### src/rtl/pc_btb_if.sv
// Fetch/resolve bundle between the pipeline and pc_btb (names are from pc_btb's point of view).
// master: pipeline side driving EX resolution; slave: pc_btb.
interface pc_btb_if #(
    parameter int XLEN = 32
);
    logic            i_halt;
    logic            i_branch;
    logic            i_jal;
    logic            i_jalr;
    logic            i_eq;
    logic            i_slt;
    logic [2:0]      i_opsel;
    logic [XLEN-1:0] i_immediate;
    logic [XLEN-1:0] i_rs1;
    logic [XLEN-1:0] i_ex_pc;
    logic            i_ex_pred_taken;
    logic [XLEN-1:0] i_ex_pred_tgt;
    logic [XLEN-1:0] o_imem_raddr;
    logic            o_pred_taken;
    logic [XLEN-1:0] o_pred_tgt;
    logic [XLEN-1:0] o_nxt_pc;
    logic            o_flush;

    modport master (
        output i_halt, i_branch, i_jal, i_jalr, i_eq, i_slt, i_opsel,
               i_immediate, i_rs1, i_ex_pc, i_ex_pred_taken, i_ex_pred_tgt,
        input  o_imem_raddr, o_pred_taken, o_pred_tgt, o_nxt_pc, o_flush
    );

    modport slave (
        input  i_halt, i_branch, i_jal, i_jalr, i_eq, i_slt, i_opsel,
               i_immediate, i_rs1, i_ex_pc, i_ex_pred_taken, i_ex_pred_tgt,
        output o_imem_raddr, o_pred_taken, o_pred_tgt, o_nxt_pc, o_flush
    );
endinterface

### src/rtl/pc_btb.sv
// Next-PC generator with direct-mapped BTB and 2-bit counters; PC_BTB_PERF_EN adds branch/mispredict counters.
// Latency: prediction combinational on curr_pc; mispredict redirect takes effect at the next edge.
// Backpressure: none; i_halt freezes PC, BTB and counters.
module pc_btb #(
    parameter int              XLEN       = 32,
    parameter logic [XLEN-1:0] RESET_ADDR = '0,
    parameter int              BTB_DEPTH  = 16,
    parameter logic [1:0]      CTR_INIT   = 2'b01
) (
    input  logic        i_clk,
    input  logic        i_rst,
    pc_btb_if.slave     bus
`ifdef PC_BTB_PERF_EN
    ,
    output logic [31:0] o_br_cnt,
    output logic [31:0] o_mispred_cnt
`endif
);
    localparam int IDX   = $clog2(BTB_DEPTH);
    localparam int TAG_W = XLEN - IDX - 2;

    logic [XLEN-1:0]                  curr_pc_q, curr_pc_d;
    logic [BTB_DEPTH-1:0]             valid_q, valid_d;
    logic [BTB_DEPTH-1:0][1:0]        ctr_q, ctr_d;
    logic [BTB_DEPTH-1:0][TAG_W-1:0]  tag_q, tag_d;
    logic [BTB_DEPTH-1:0][XLEN-1:0]   tgt_q, tgt_d;

    logic [IDX-1:0]   f_idx, ex_idx;
    logic [TAG_W-1:0] f_tag, ex_tag;
    logic             f_hit, ex_hit;
    logic             br_taken, ctl, taken, mispred;
    logic [XLEN-1:0]  jalr_sum, target;

    assign f_idx = curr_pc_q[IDX+1:2];
    assign f_tag = curr_pc_q[XLEN-1:IDX+2];
    assign f_hit = valid_q[f_idx] && (tag_q[f_idx] == f_tag);

    assign bus.o_imem_raddr = curr_pc_q;
    assign bus.o_pred_taken = f_hit & ctr_q[f_idx][1];
    assign bus.o_pred_tgt   = bus.o_pred_taken ? tgt_q[f_idx] : '0;

    always_comb begin
        br_taken = 1'b0;
        case (bus.i_opsel)
            3'b000:         br_taken = bus.i_eq;
            3'b001:         br_taken = ~bus.i_eq;
            3'b100, 3'b110: br_taken = bus.i_slt;
            3'b101, 3'b111: br_taken = ~bus.i_slt;
            default:        br_taken = 1'b0;
        endcase
        br_taken = br_taken & bus.i_branch;
    end

    assign ctl      = bus.i_branch | bus.i_jal | bus.i_jalr;
    assign taken    = br_taken | bus.i_jal | bus.i_jalr;
    assign jalr_sum = bus.i_rs1 + bus.i_immediate;
    assign target   = bus.i_jalr ? (jalr_sum & ~XLEN'(1)) : (bus.i_ex_pc + bus.i_immediate);
    assign mispred  = ctl & ((taken != bus.i_ex_pred_taken) |
                             (taken & (target != bus.i_ex_pred_tgt)));
    assign bus.o_flush = mispred & ~bus.i_halt;

    always_comb begin
        if (bus.i_halt)
            curr_pc_d = curr_pc_q;
        else if (mispred)
            curr_pc_d = taken ? target : (bus.i_ex_pc + XLEN'(4));
        else if (bus.o_pred_taken)
            curr_pc_d = bus.o_pred_tgt;
        else
            curr_pc_d = curr_pc_q + XLEN'(4);
    end
    assign bus.o_nxt_pc = curr_pc_d;

    assign ex_idx = bus.i_ex_pc[IDX+1:2];
    assign ex_tag = bus.i_ex_pc[XLEN-1:IDX+2];
    assign ex_hit = valid_q[ex_idx] && (tag_q[ex_idx] == ex_tag);

    // Writes land at the edge, so a same-cycle fetch of this index sees the old entry.
    always_comb begin
        valid_d = valid_q;
        ctr_d   = ctr_q;
        tag_d   = tag_q;
        tgt_d   = tgt_q;
        if (ctl && !bus.i_halt) begin
            if (bus.i_jal || bus.i_jalr) begin
                valid_d[ex_idx] = 1'b1;
                tag_d[ex_idx]   = ex_tag;
                tgt_d[ex_idx]   = target;
                ctr_d[ex_idx]   = 2'b11;
            end else if (ex_hit) begin
                if (taken) begin
                    tgt_d[ex_idx] = target;
                    if (ctr_q[ex_idx] != 2'b11)
                        ctr_d[ex_idx] = ctr_q[ex_idx] + 2'b01;
                end else if (ctr_q[ex_idx] != 2'b00) begin
                    ctr_d[ex_idx] = ctr_q[ex_idx] - 2'b01;
                end
            end else if (taken) begin
                valid_d[ex_idx] = 1'b1;
                tag_d[ex_idx]   = ex_tag;
                tgt_d[ex_idx]   = target;
                ctr_d[ex_idx]   = 2'b10;
            end
        end
    end

    always_ff @(posedge i_clk) begin
        if (i_rst) begin
            curr_pc_q <= RESET_ADDR;
            valid_q   <= '0;
            ctr_q     <= {BTB_DEPTH{CTR_INIT}};
            tag_q     <= '0;
            tgt_q     <= '0;
        end else begin
            curr_pc_q <= curr_pc_d;
            valid_q   <= valid_d;
            ctr_q     <= ctr_d;
            tag_q     <= tag_d;
            tgt_q     <= tgt_d;
        end
    end

`ifdef PC_BTB_PERF_EN
    logic [31:0] br_cnt_q, br_cnt_d, mispred_cnt_q, mispred_cnt_d;

    always_comb begin
        br_cnt_d      = br_cnt_q + {31'd0, (ctl & ~bus.i_halt)};
        mispred_cnt_d = mispred_cnt_q + {31'd0, bus.o_flush};
    end

    always_ff @(posedge i_clk) begin
        if (i_rst) begin
            br_cnt_q      <= '0;
            mispred_cnt_q <= '0;
        end else begin
            br_cnt_q      <= br_cnt_d;
            mispred_cnt_q <= mispred_cnt_d;
        end
    end

    assign o_br_cnt      = br_cnt_q;
    assign o_mispred_cnt = mispred_cnt_q;
`endif
endmodule

### src/flat_wrapper.sv
// flat-port wrapper written by rule: the top's interface ports become plain ports
module pc_btb_flat 
#(
    parameter int              XLEN       = 32,
    parameter logic [XLEN-1:0] RESET_ADDR = '0,
    parameter int              BTB_DEPTH  = 16,
    parameter logic [1:0]      CTR_INIT   = 2'b01
)
  (i_clk, i_rst, bus_i_halt, bus_i_branch, bus_i_jal, bus_i_jalr, bus_i_eq, bus_i_slt, bus_i_opsel, bus_i_immediate, bus_i_rs1, bus_i_ex_pc, bus_i_ex_pred_taken, bus_i_ex_pred_tgt, bus_o_imem_raddr, bus_o_pred_taken, bus_o_pred_tgt, bus_o_nxt_pc, bus_o_flush);
  pc_btb_if #(.XLEN(XLEN)) bus_i ();
  input  logic i_clk;
  input  logic i_rst;
  input wire logic [$bits(bus_i.i_halt)-1:0] bus_i_halt;
  input wire logic [$bits(bus_i.i_branch)-1:0] bus_i_branch;
  input wire logic [$bits(bus_i.i_jal)-1:0] bus_i_jal;
  input wire logic [$bits(bus_i.i_jalr)-1:0] bus_i_jalr;
  input wire logic [$bits(bus_i.i_eq)-1:0] bus_i_eq;
  input wire logic [$bits(bus_i.i_slt)-1:0] bus_i_slt;
  input wire logic [$bits(bus_i.i_opsel)-1:0] bus_i_opsel;
  input wire logic [$bits(bus_i.i_immediate)-1:0] bus_i_immediate;
  input wire logic [$bits(bus_i.i_rs1)-1:0] bus_i_rs1;
  input wire logic [$bits(bus_i.i_ex_pc)-1:0] bus_i_ex_pc;
  input wire logic [$bits(bus_i.i_ex_pred_taken)-1:0] bus_i_ex_pred_taken;
  input wire logic [$bits(bus_i.i_ex_pred_tgt)-1:0] bus_i_ex_pred_tgt;
  output wire logic [$bits(bus_i.o_imem_raddr)-1:0] bus_o_imem_raddr;
  output wire logic [$bits(bus_i.o_pred_taken)-1:0] bus_o_pred_taken;
  output wire logic [$bits(bus_i.o_pred_tgt)-1:0] bus_o_pred_tgt;
  output wire logic [$bits(bus_i.o_nxt_pc)-1:0] bus_o_nxt_pc;
  output wire logic [$bits(bus_i.o_flush)-1:0] bus_o_flush;
  assign bus_i.i_halt = bus_i_halt;
  assign bus_i.i_branch = bus_i_branch;
  assign bus_i.i_jal = bus_i_jal;
  assign bus_i.i_jalr = bus_i_jalr;
  assign bus_i.i_eq = bus_i_eq;
  assign bus_i.i_slt = bus_i_slt;
  assign bus_i.i_opsel = bus_i_opsel;
  assign bus_i.i_immediate = bus_i_immediate;
  assign bus_i.i_rs1 = bus_i_rs1;
  assign bus_i.i_ex_pc = bus_i_ex_pc;
  assign bus_i.i_ex_pred_taken = bus_i_ex_pred_taken;
  assign bus_i.i_ex_pred_tgt = bus_i_ex_pred_tgt;
  assign bus_o_imem_raddr = bus_i.o_imem_raddr;
  assign bus_o_pred_taken = bus_i.o_pred_taken;
  assign bus_o_pred_tgt = bus_i.o_pred_tgt;
  assign bus_o_nxt_pc = bus_i.o_nxt_pc;
  assign bus_o_flush = bus_i.o_flush;
  pc_btb #(.XLEN(XLEN), .RESET_ADDR(RESET_ADDR), .BTB_DEPTH(BTB_DEPTH), .CTR_INIT(CTR_INIT)) u_core (.i_clk(i_clk), .i_rst(i_rst), .bus(bus_i));
endmodule
### config.mk
export PLATFORM = asap7
export DESIGN_NAME = pc_btb_flat
export DESIGN_NICKNAME = d
export VERILOG_FILES = /design/src/rtl/pc_btb_if.sv /design/src/rtl/pc_btb.sv /design/src/flat_wrapper.sv
export SDC_FILE = /design/constraint.sdc
export NUM_CORES = 2
export LEC_CHECK = 0
export ABC_AREA = 1
export BUFFER_PORTS_ARGS = -buffer_cell BUFx2_ASAP7_75t_R
export CORE_UTILIZATION = 63
export CORNER = TC
export DETAILED_ROUTE_END_ITERATION = 8
export GPL_TIMING_DRIVEN = 0
export PLACE_DENSITY = 0.92
export SYNTH_ARGS = -nofsm -noshare
export SYNTH_HDL_FRONTEND = slang
export SYNTH_SLANG_ARGS = --single-unit
### constraint.sdc
# times in ps, capacitances in fF
create_clock -name i_clk -period 590 [get_ports i_clk]
set_input_delay 59 -clock i_clk [delete_from_list [all_inputs] [get_ports i_clk]]
set_output_delay 59 -clock i_clk [all_outputs]
set_load 1 [all_outputs]
-- Yosys cells after proc, flatten, opt, wreduce, memory -nomap -nowiden
Index checks and enable logic that the tools add are counted.
- register bits after elaboration: 1008
- input bits: 140
- output and inout port bits: 98
- logic and storage cells: 152
- $add $sub $neg: 6
- $lt $le $gt $ge: 3
- equality and inequality tests: 12
- multiplexer cells: 47
- bitwise logic cells: 18
- reduce and logical (&&, ||, !) cells: 16
- operators by type and width (cell ; count):
    $mux W416 ; 3
    $mux W512 ; 2
    $bwmux W512 ; 1
    $mux W32 ; 14
    $bwmux W416 ; 1
    $bmux W26 S4 ; 2
    $bmux W32 S4 ; 1
    $demux W32 S4 ; 1
    $demux W26 S4 ; 1
    $mux W26 ; 3
    $add A32 B3 Y32 const B ; 2
    $add A32 B32 Y32 ; 2
    $bwmux W32 ; 2
    $eq A26 B26 Y1 ; 2
    $mux W16 ; 3
    $ne A32 B32 Y1 ; 1
    $or A16 B16 Y16 ; 2
    $or A32 B32 Y32 ; 1
    $and A16 B16 Y16 ; 1
    $bmux W2 S4 ; 2
    $not A16 Y16 ; 1
    $eq A3 B3 Y1 const B ; 4
    $lt A4 B5 Y1 const B ; 2
    $bmux W1 S4 ; 2
    25 further kinds ; 46

-- Logic depth before layout (Yosys ltp)
- depth in word-level cells: 11
- depth in mapped cells: 24
- gate-level depth less buffers: 23

-- Worst setup path after synthesis
OpenSTA, ideal clock, no wires.
- path kind: in2out
- from: in bus_i_immediate[0]
- to: out bus_o_nxt_pc[22]
- arrival: 508.7 ps
- required time: 531.0 ps
- setup slack: 22.3 ps
- cell stages on the path: 22
- path buffers: 2
- path through: NAND2x1 INVx1 FAx1 INVx1 NAND3x1 NAND2x1 NAND2x1 OAI21x1 AOI21x1 OAI21x1 AOI21x1 NAND2x1 NAND2x1 XNOR2x2 NAND2x1 NOR2x1 AOI21x1 BUFx6f BUFx6f OAI21x1 NAND2x1 NAND2x1
- word-level cells in the longest chain between the ends: 8
- elaborated cells on any way between the ends: 10
- classes of those cells: add/sub (2); eq/ne (1); mux (4); bitwise (3)
- ends and longest elaborated chain (element ; RTL line ; RTL):
    start: declaration ; flat_wrapper.sv:20 ; input wire logic [$bits(bus_i.i_immediate)-1:0] bus_i_immediate;
    $add A32 B32 Y32, on equally long branches ; pc_btb.sv:57, pc_btb.sv:56 ;
    $mux W32 * ; pc_btb.sv:57 ; assign target = bus.i_jalr ? (jalr_sum & ~XLEN'(1)) : (bus.i_ex_pc + bus.i_immediate);
    $ne A32 B32 Y1 ; pc_btb.sv:59 ; (taken & (target != bus.i_ex_pred_tgt)));
    $and A1 B1 Y1 ; pc_btb.sv:59 ;
    $or A1 B1 Y1 ; pc_btb.sv:58 ; assign mispred = ctl & ((taken != bus.i_ex_pred_taken) |
    $and A1 B1 Y1 ; pc_btb.sv:58 ;
    $mux W32 * ; pc_btb.sv:65 ; else if (mispred)
    $mux W32 * ; pc_btb.sv:63 ; if (bus.i_halt)
    end: declaration ; flat_wrapper.sv:28 ; output wire logic [$bits(bus_i.o_nxt_pc)-1:0] bus_o_nxt_pc;
Every way passes the cells marked *; elsewhere a longest branch is shown, timed or not.

-- Worst setup path in the final report
- from: reg u_core.curr_pc_q[2], in the netlist u_core.bus.o_imem_raddr[2]
- to: out bus_o_nxt_pc[26]
- word-level cells in the longest chain between the ends: 9
- elaborated cells on any way between the ends: 16
- classes of those cells: add/sub (1); eq/ne (1); mux (12); bitwise (1); reduce/logical (1)
- ends and longest elaborated chain (element ; RTL line ; RTL):
    start: declaration ; pc_btb.sv:22 ; logic [XLEN-1:0] curr_pc_q, curr_pc_d;
    start signal: assignment ; pc_btb.sv:115 ; curr_pc_q <= curr_pc_d;
    $bmux W26 S4 ; pc_btb.sv:36 ; assign f_hit = valid_q[f_idx] && (tag_q[f_idx] == f_tag);
    $mux W26 (not written as such) ; pc_btb.sv:36 ;
    $eq A26 B26 Y1 ; pc_btb.sv:36 ;
    $logic_and A1 B1 Y1 ; pc_btb.sv:36 ;
    $and A1 B1 Y1 ; pc_btb.sv:39 ; assign bus.o_pred_taken = f_hit & ctr_q[f_idx][1];
    $mux W32 ; pc_btb.sv:40 ; assign bus.o_pred_tgt = bus.o_pred_taken ? tgt_q[f_idx] : '0;
    $mux W32 * ; pc_btb.sv:67 ; else if (bus.o_pred_taken)
    $mux W32 * ; pc_btb.sv:65 ;
    $mux W32 * ; pc_btb.sv:63 ;
Every way passes the cells marked *; elsewhere a longest branch is shown, timed or not. The select of a mux whose other input is x is not followed.

==> flow_summary.yaml <==
outcome:
  status: "finished, violations left"
  violations: "negative setup slack"
worst_setup_path:
  cpMaxStageDelayCell: "DFFHQNx2"
  crit_path_end_kind: "output port"
  path_cells: "BUFx6f -> BUFx6f -> NAND2x2 -> INVx4 -> BUFx3 -> AOI22x1 -> AND4x1 -> OAI21x1 -> NAND2x1 -> XOR2x2 -> NOR3x1 -> NAND3x2 -> BUFx6f -> BUFx6f -> AOI211x1 -> NOR2x1 -> AOI21x1 -> NAND2x1 -> NAND2x1 -> BUFx3"
  crit_path_start_kind: "flip-flop"
  required_ps: 531
  critPathMaxFanout: 10
  crit_buf_inv: 7
  path_class: "flip-flop to output port"
  crit_top_cell: "BUFx6f"
  critPathMaxStageDelay_ps: 71
  cpLargestDelayFamily: "simple AND/OR/NAND/NOR gates"
  crit_arrival_ps: 744
global_routing:
  grt_util_all_layers_pct: 24.5
  overflow: 0
  grt_first_pass_wirelength_um: 49300
  grt_pass1_vias: 74300
  grt_max_degree: 26
synthesis:
  synth_xor_area_share_pct: 2.93
  synth_nets: 8333
  yosys.area_share.simple_pct: 16.4
  synth_compound_area_share_pct: 41.0
  synth_fa_ha_area_share_pct: 0.0680
  synth_top_flop_cell: "DFFHQNx1"
  yosysSeqAreaShare_pct: 29.8
  synth_area_um2: 986
  ys_ff_latch: 1008
  synth_cell_types: 46
  synth_comb_area_leader: "compound AO/OA/AOI/OAI gates"
  synthArstFlopShare_pct: 0
  syn_avg_cell_area_um2: 0.120
  netlist_instances: 8191
  yosysWarnings: 1
timing:
  setup_ws_ps: -213
  relSlewSlack_pct: 42.7
  fmax_mhz: 1240
  setup_viol_count_final: 305
  rsz0062_at_grt: "yes"
  hold_ws_ps: 22.1
  hold_viol: 0
  fin_crit_sh_pct: 136
  skew_ps: 16.7
  post-route-min-period_ps: 803
  slew_viol_final: 0
  worst_pin_slew_ps: 183
min_path:
  hold_class: "input port to flip-flop"
cells_and_area:
  fin_cells: 9009
  layout.nets: 8746
  post-route-util_pct: 68.1
  area_growth_syn_to_layout_pct: 7.66
  final_common_cell: "AOI21x1"
  final_area_um2: 1060
  antenna_cells: 0
  final_cell_mix: "AOI21x1 (1167), DFFHQNx1 (1006), OA21x2 (974)"
  drive_gt1_share_pct: 32.6
drt:
  wl_m2_um: 8280
  drc: 0
  viasPerCell: 9.71
  first_iter_violations: 2295
  ant_nets: 0
  dr_total_vias: 87500
  dr.pass1.iters: 9
  route.m4.wl_um: 8130
  wl_per_cell_um: 4.11
  routed-wl-m3_um: 16000
  totalWireLength_um: 37000
die:
  dieArea_um2: 1730
  die_y_um: 41.6
  start_util_pct: 63.3
  pin_count: 238
  die_w_um: 41.6
  num_rows: 146
  core_area_um2: 1560
power_and_ir_drop:
  powerDensity_nw_per_um2: 4930
  p_seq_share_pct: 40.3
  pwr-share-clk_pct: 30.3
  ir_worst_vdd_mv: 3.66
  power.internal_mw: 3.41
  netSwitchingPower_mw: 1.82
  swShare_pct: 34.8
  comb_power_share_pct: 29.4
  p_leak_nw: 981
flow_run:
  drv_cap: 0
cts:
  cts_tree: "built"
  numCtsBuffers: 52
  clk_pin_slew_ps: 19
  clock_path_buffers: 3
  clk_latency_ps: 123
  clock-sinks: 1008
  cts-root-buf: "BUFx8"
  htreeDepth: 2
placed_design:
  place_area_um2: 1010
  dp_slack_ps: -155
  dp.cells: 8742
  dp_hpwl_um: 28100
  gp_congestion: 0.769
  port_buffers: 185
==> worst paths after layout <==
path         cells after the start                          to                       start  slack, ps
max                             20            bus_o_nxt_pc[26]  u_core.bus.o_imem_raddr[2]       -213
min                              6  u_core.bus.o_imem_raddr[2]                  bus_i_halt         22
max reg2reg                     21  u_core.bus.o_imem_raddr[3]  u_core.bus.o_imem_raddr[2]        -45
min reg2reg                      1           u_core.tgt_q[290]           u_core.tgt_q[290]         55
==> cell families after synthesis <==
logic type,count (synthesis)
AO/OA/AOI/OAI,3653
adder cells (fa/ha/maj),4
flip-flops,1008
buffers and inverters,1653
AND/OR/NAND/NOR,1693
XOR/XNOR,180
==> final cells by class <==
class | count | area, um^2
multi-input combinational | 5530 | 598
fill | 6825 | 496
sequential | 1008 | 294
buffer | 670 | 57.2
inverter | 983 | 43.8
timing repair buffer | 358 | 33.9
clock buffer | 83 | 22.0
tap | 366 | 10.7
clock inverter | 10 | 2.42
timing repair inverter | 1 | 0.0583
==> routing by layer <==
metal	part of all wire [%]	track usage [%]	up-vias
M1	-	-	28400
M2	22	43.6	44600
M3	43	45.0	11400
M4	22	16.4	2672
M5	10	15.6	420
M6	1.6	1.31	65
M7	0.58	0.971	-
==> tightest hold or removal path, delay by kind of cell <==
kind / cells / cell delay, ps
and+or+nand+nor: 2 / 34
AOI/OAI and AO/OA: 1 / 9
buffers and inverters: 3 / 52
==> metrics by stage <==
step / power (mW) / TNS (ps)
detailed placement: 3.59 / -51447
floorplan: 3.26 / 0
CTS: 5.10 / -9306
global placement: 3.57 / -47740
finish: 5.23 / -12798
global route: 5.24 / -11378
==> cell usage after synthesis, drive strengths merged, types with 3 or more instances <==
| cell type | instances | area share, % |
|---|---|---|
| AND2 | 211 | 2.0 |
| AND3 | 64 | 0.57 |
| AND4 | 9 | 0.093 |
| AND5 | 26 | 0.31 |
| AO21 | 644 | 5.7 |
| AO22 | 151 | 2.0 |
| AO221 | 19 | 0.28 |
| AO31 | 3 | 0.071 |
| AO32 | 8 | 0.095 |
| AOI21 | 1167 | 14 |
| AOI211 | 25 | 0.44 |
| AOI22 | 99 | 1.5 |
| AOI221 | 8 | 0.17 |
| BUF | 670 | 5.5 |
| DFFHQN | 1008 | 30 |
| INV | 983 | 4.4 |
| NAND2 | 575 | 5.2 |
| NAND3 | 109 | 1.8 |
| NOR2 | 568 | 5.1 |
| NOR3 | 27 | 0.44 |
| OA21 | 974 | 10 |
| OA211 | 120 | 1.4 |
| OA22 | 83 | 1.2 |
| OAI21 | 343 | 4.1 |
| OAI22 | 8 | 0.12 |
| OR2 | 7 | 0.062 |
| OR3 | 88 | 0.78 |
| OR4 | 8 | 0.083 |
| XNOR2 | 52 | 0.85 |
| XOR2 | 128 | 2.1 |
==> power by group through the flow <==
stage | clock network (mW) | registers [mW] | logic, mW
6_report | 1.59 | 2.11 | 1.54
5_1_grt | 1.59 | 2.11 | 1.54
4_1_cts | 1.54 | 2.12 | 1.45
3_5_place_dp | 0 | 2.19 | 1.40
3_3_place_gp | 0 | 2.19 | 1.38
2_1_floorplan | 0 | 2.18 | 1.08
==> flip-flops by register name, indices dropped and copies added, names as in the netlist <==
name / cells
u_core.tgt_q: 512
u_core.tag_q: 416
u_core.bus.o_imem_raddr: 32
u_core.ctr_q: 32
u_core.valid_q: 16
==> what timing repair did <==
action	4_1_cts	5_1_grt
gates resized for setup	227	119
gates cloned	5	0
pin swaps	105	178
endpoints found under the setup margin	99	99
hold buffers	1	0
setup buffers	78	104
hold endpoints to repair	2	0
(Power assumes the default switching activity.)
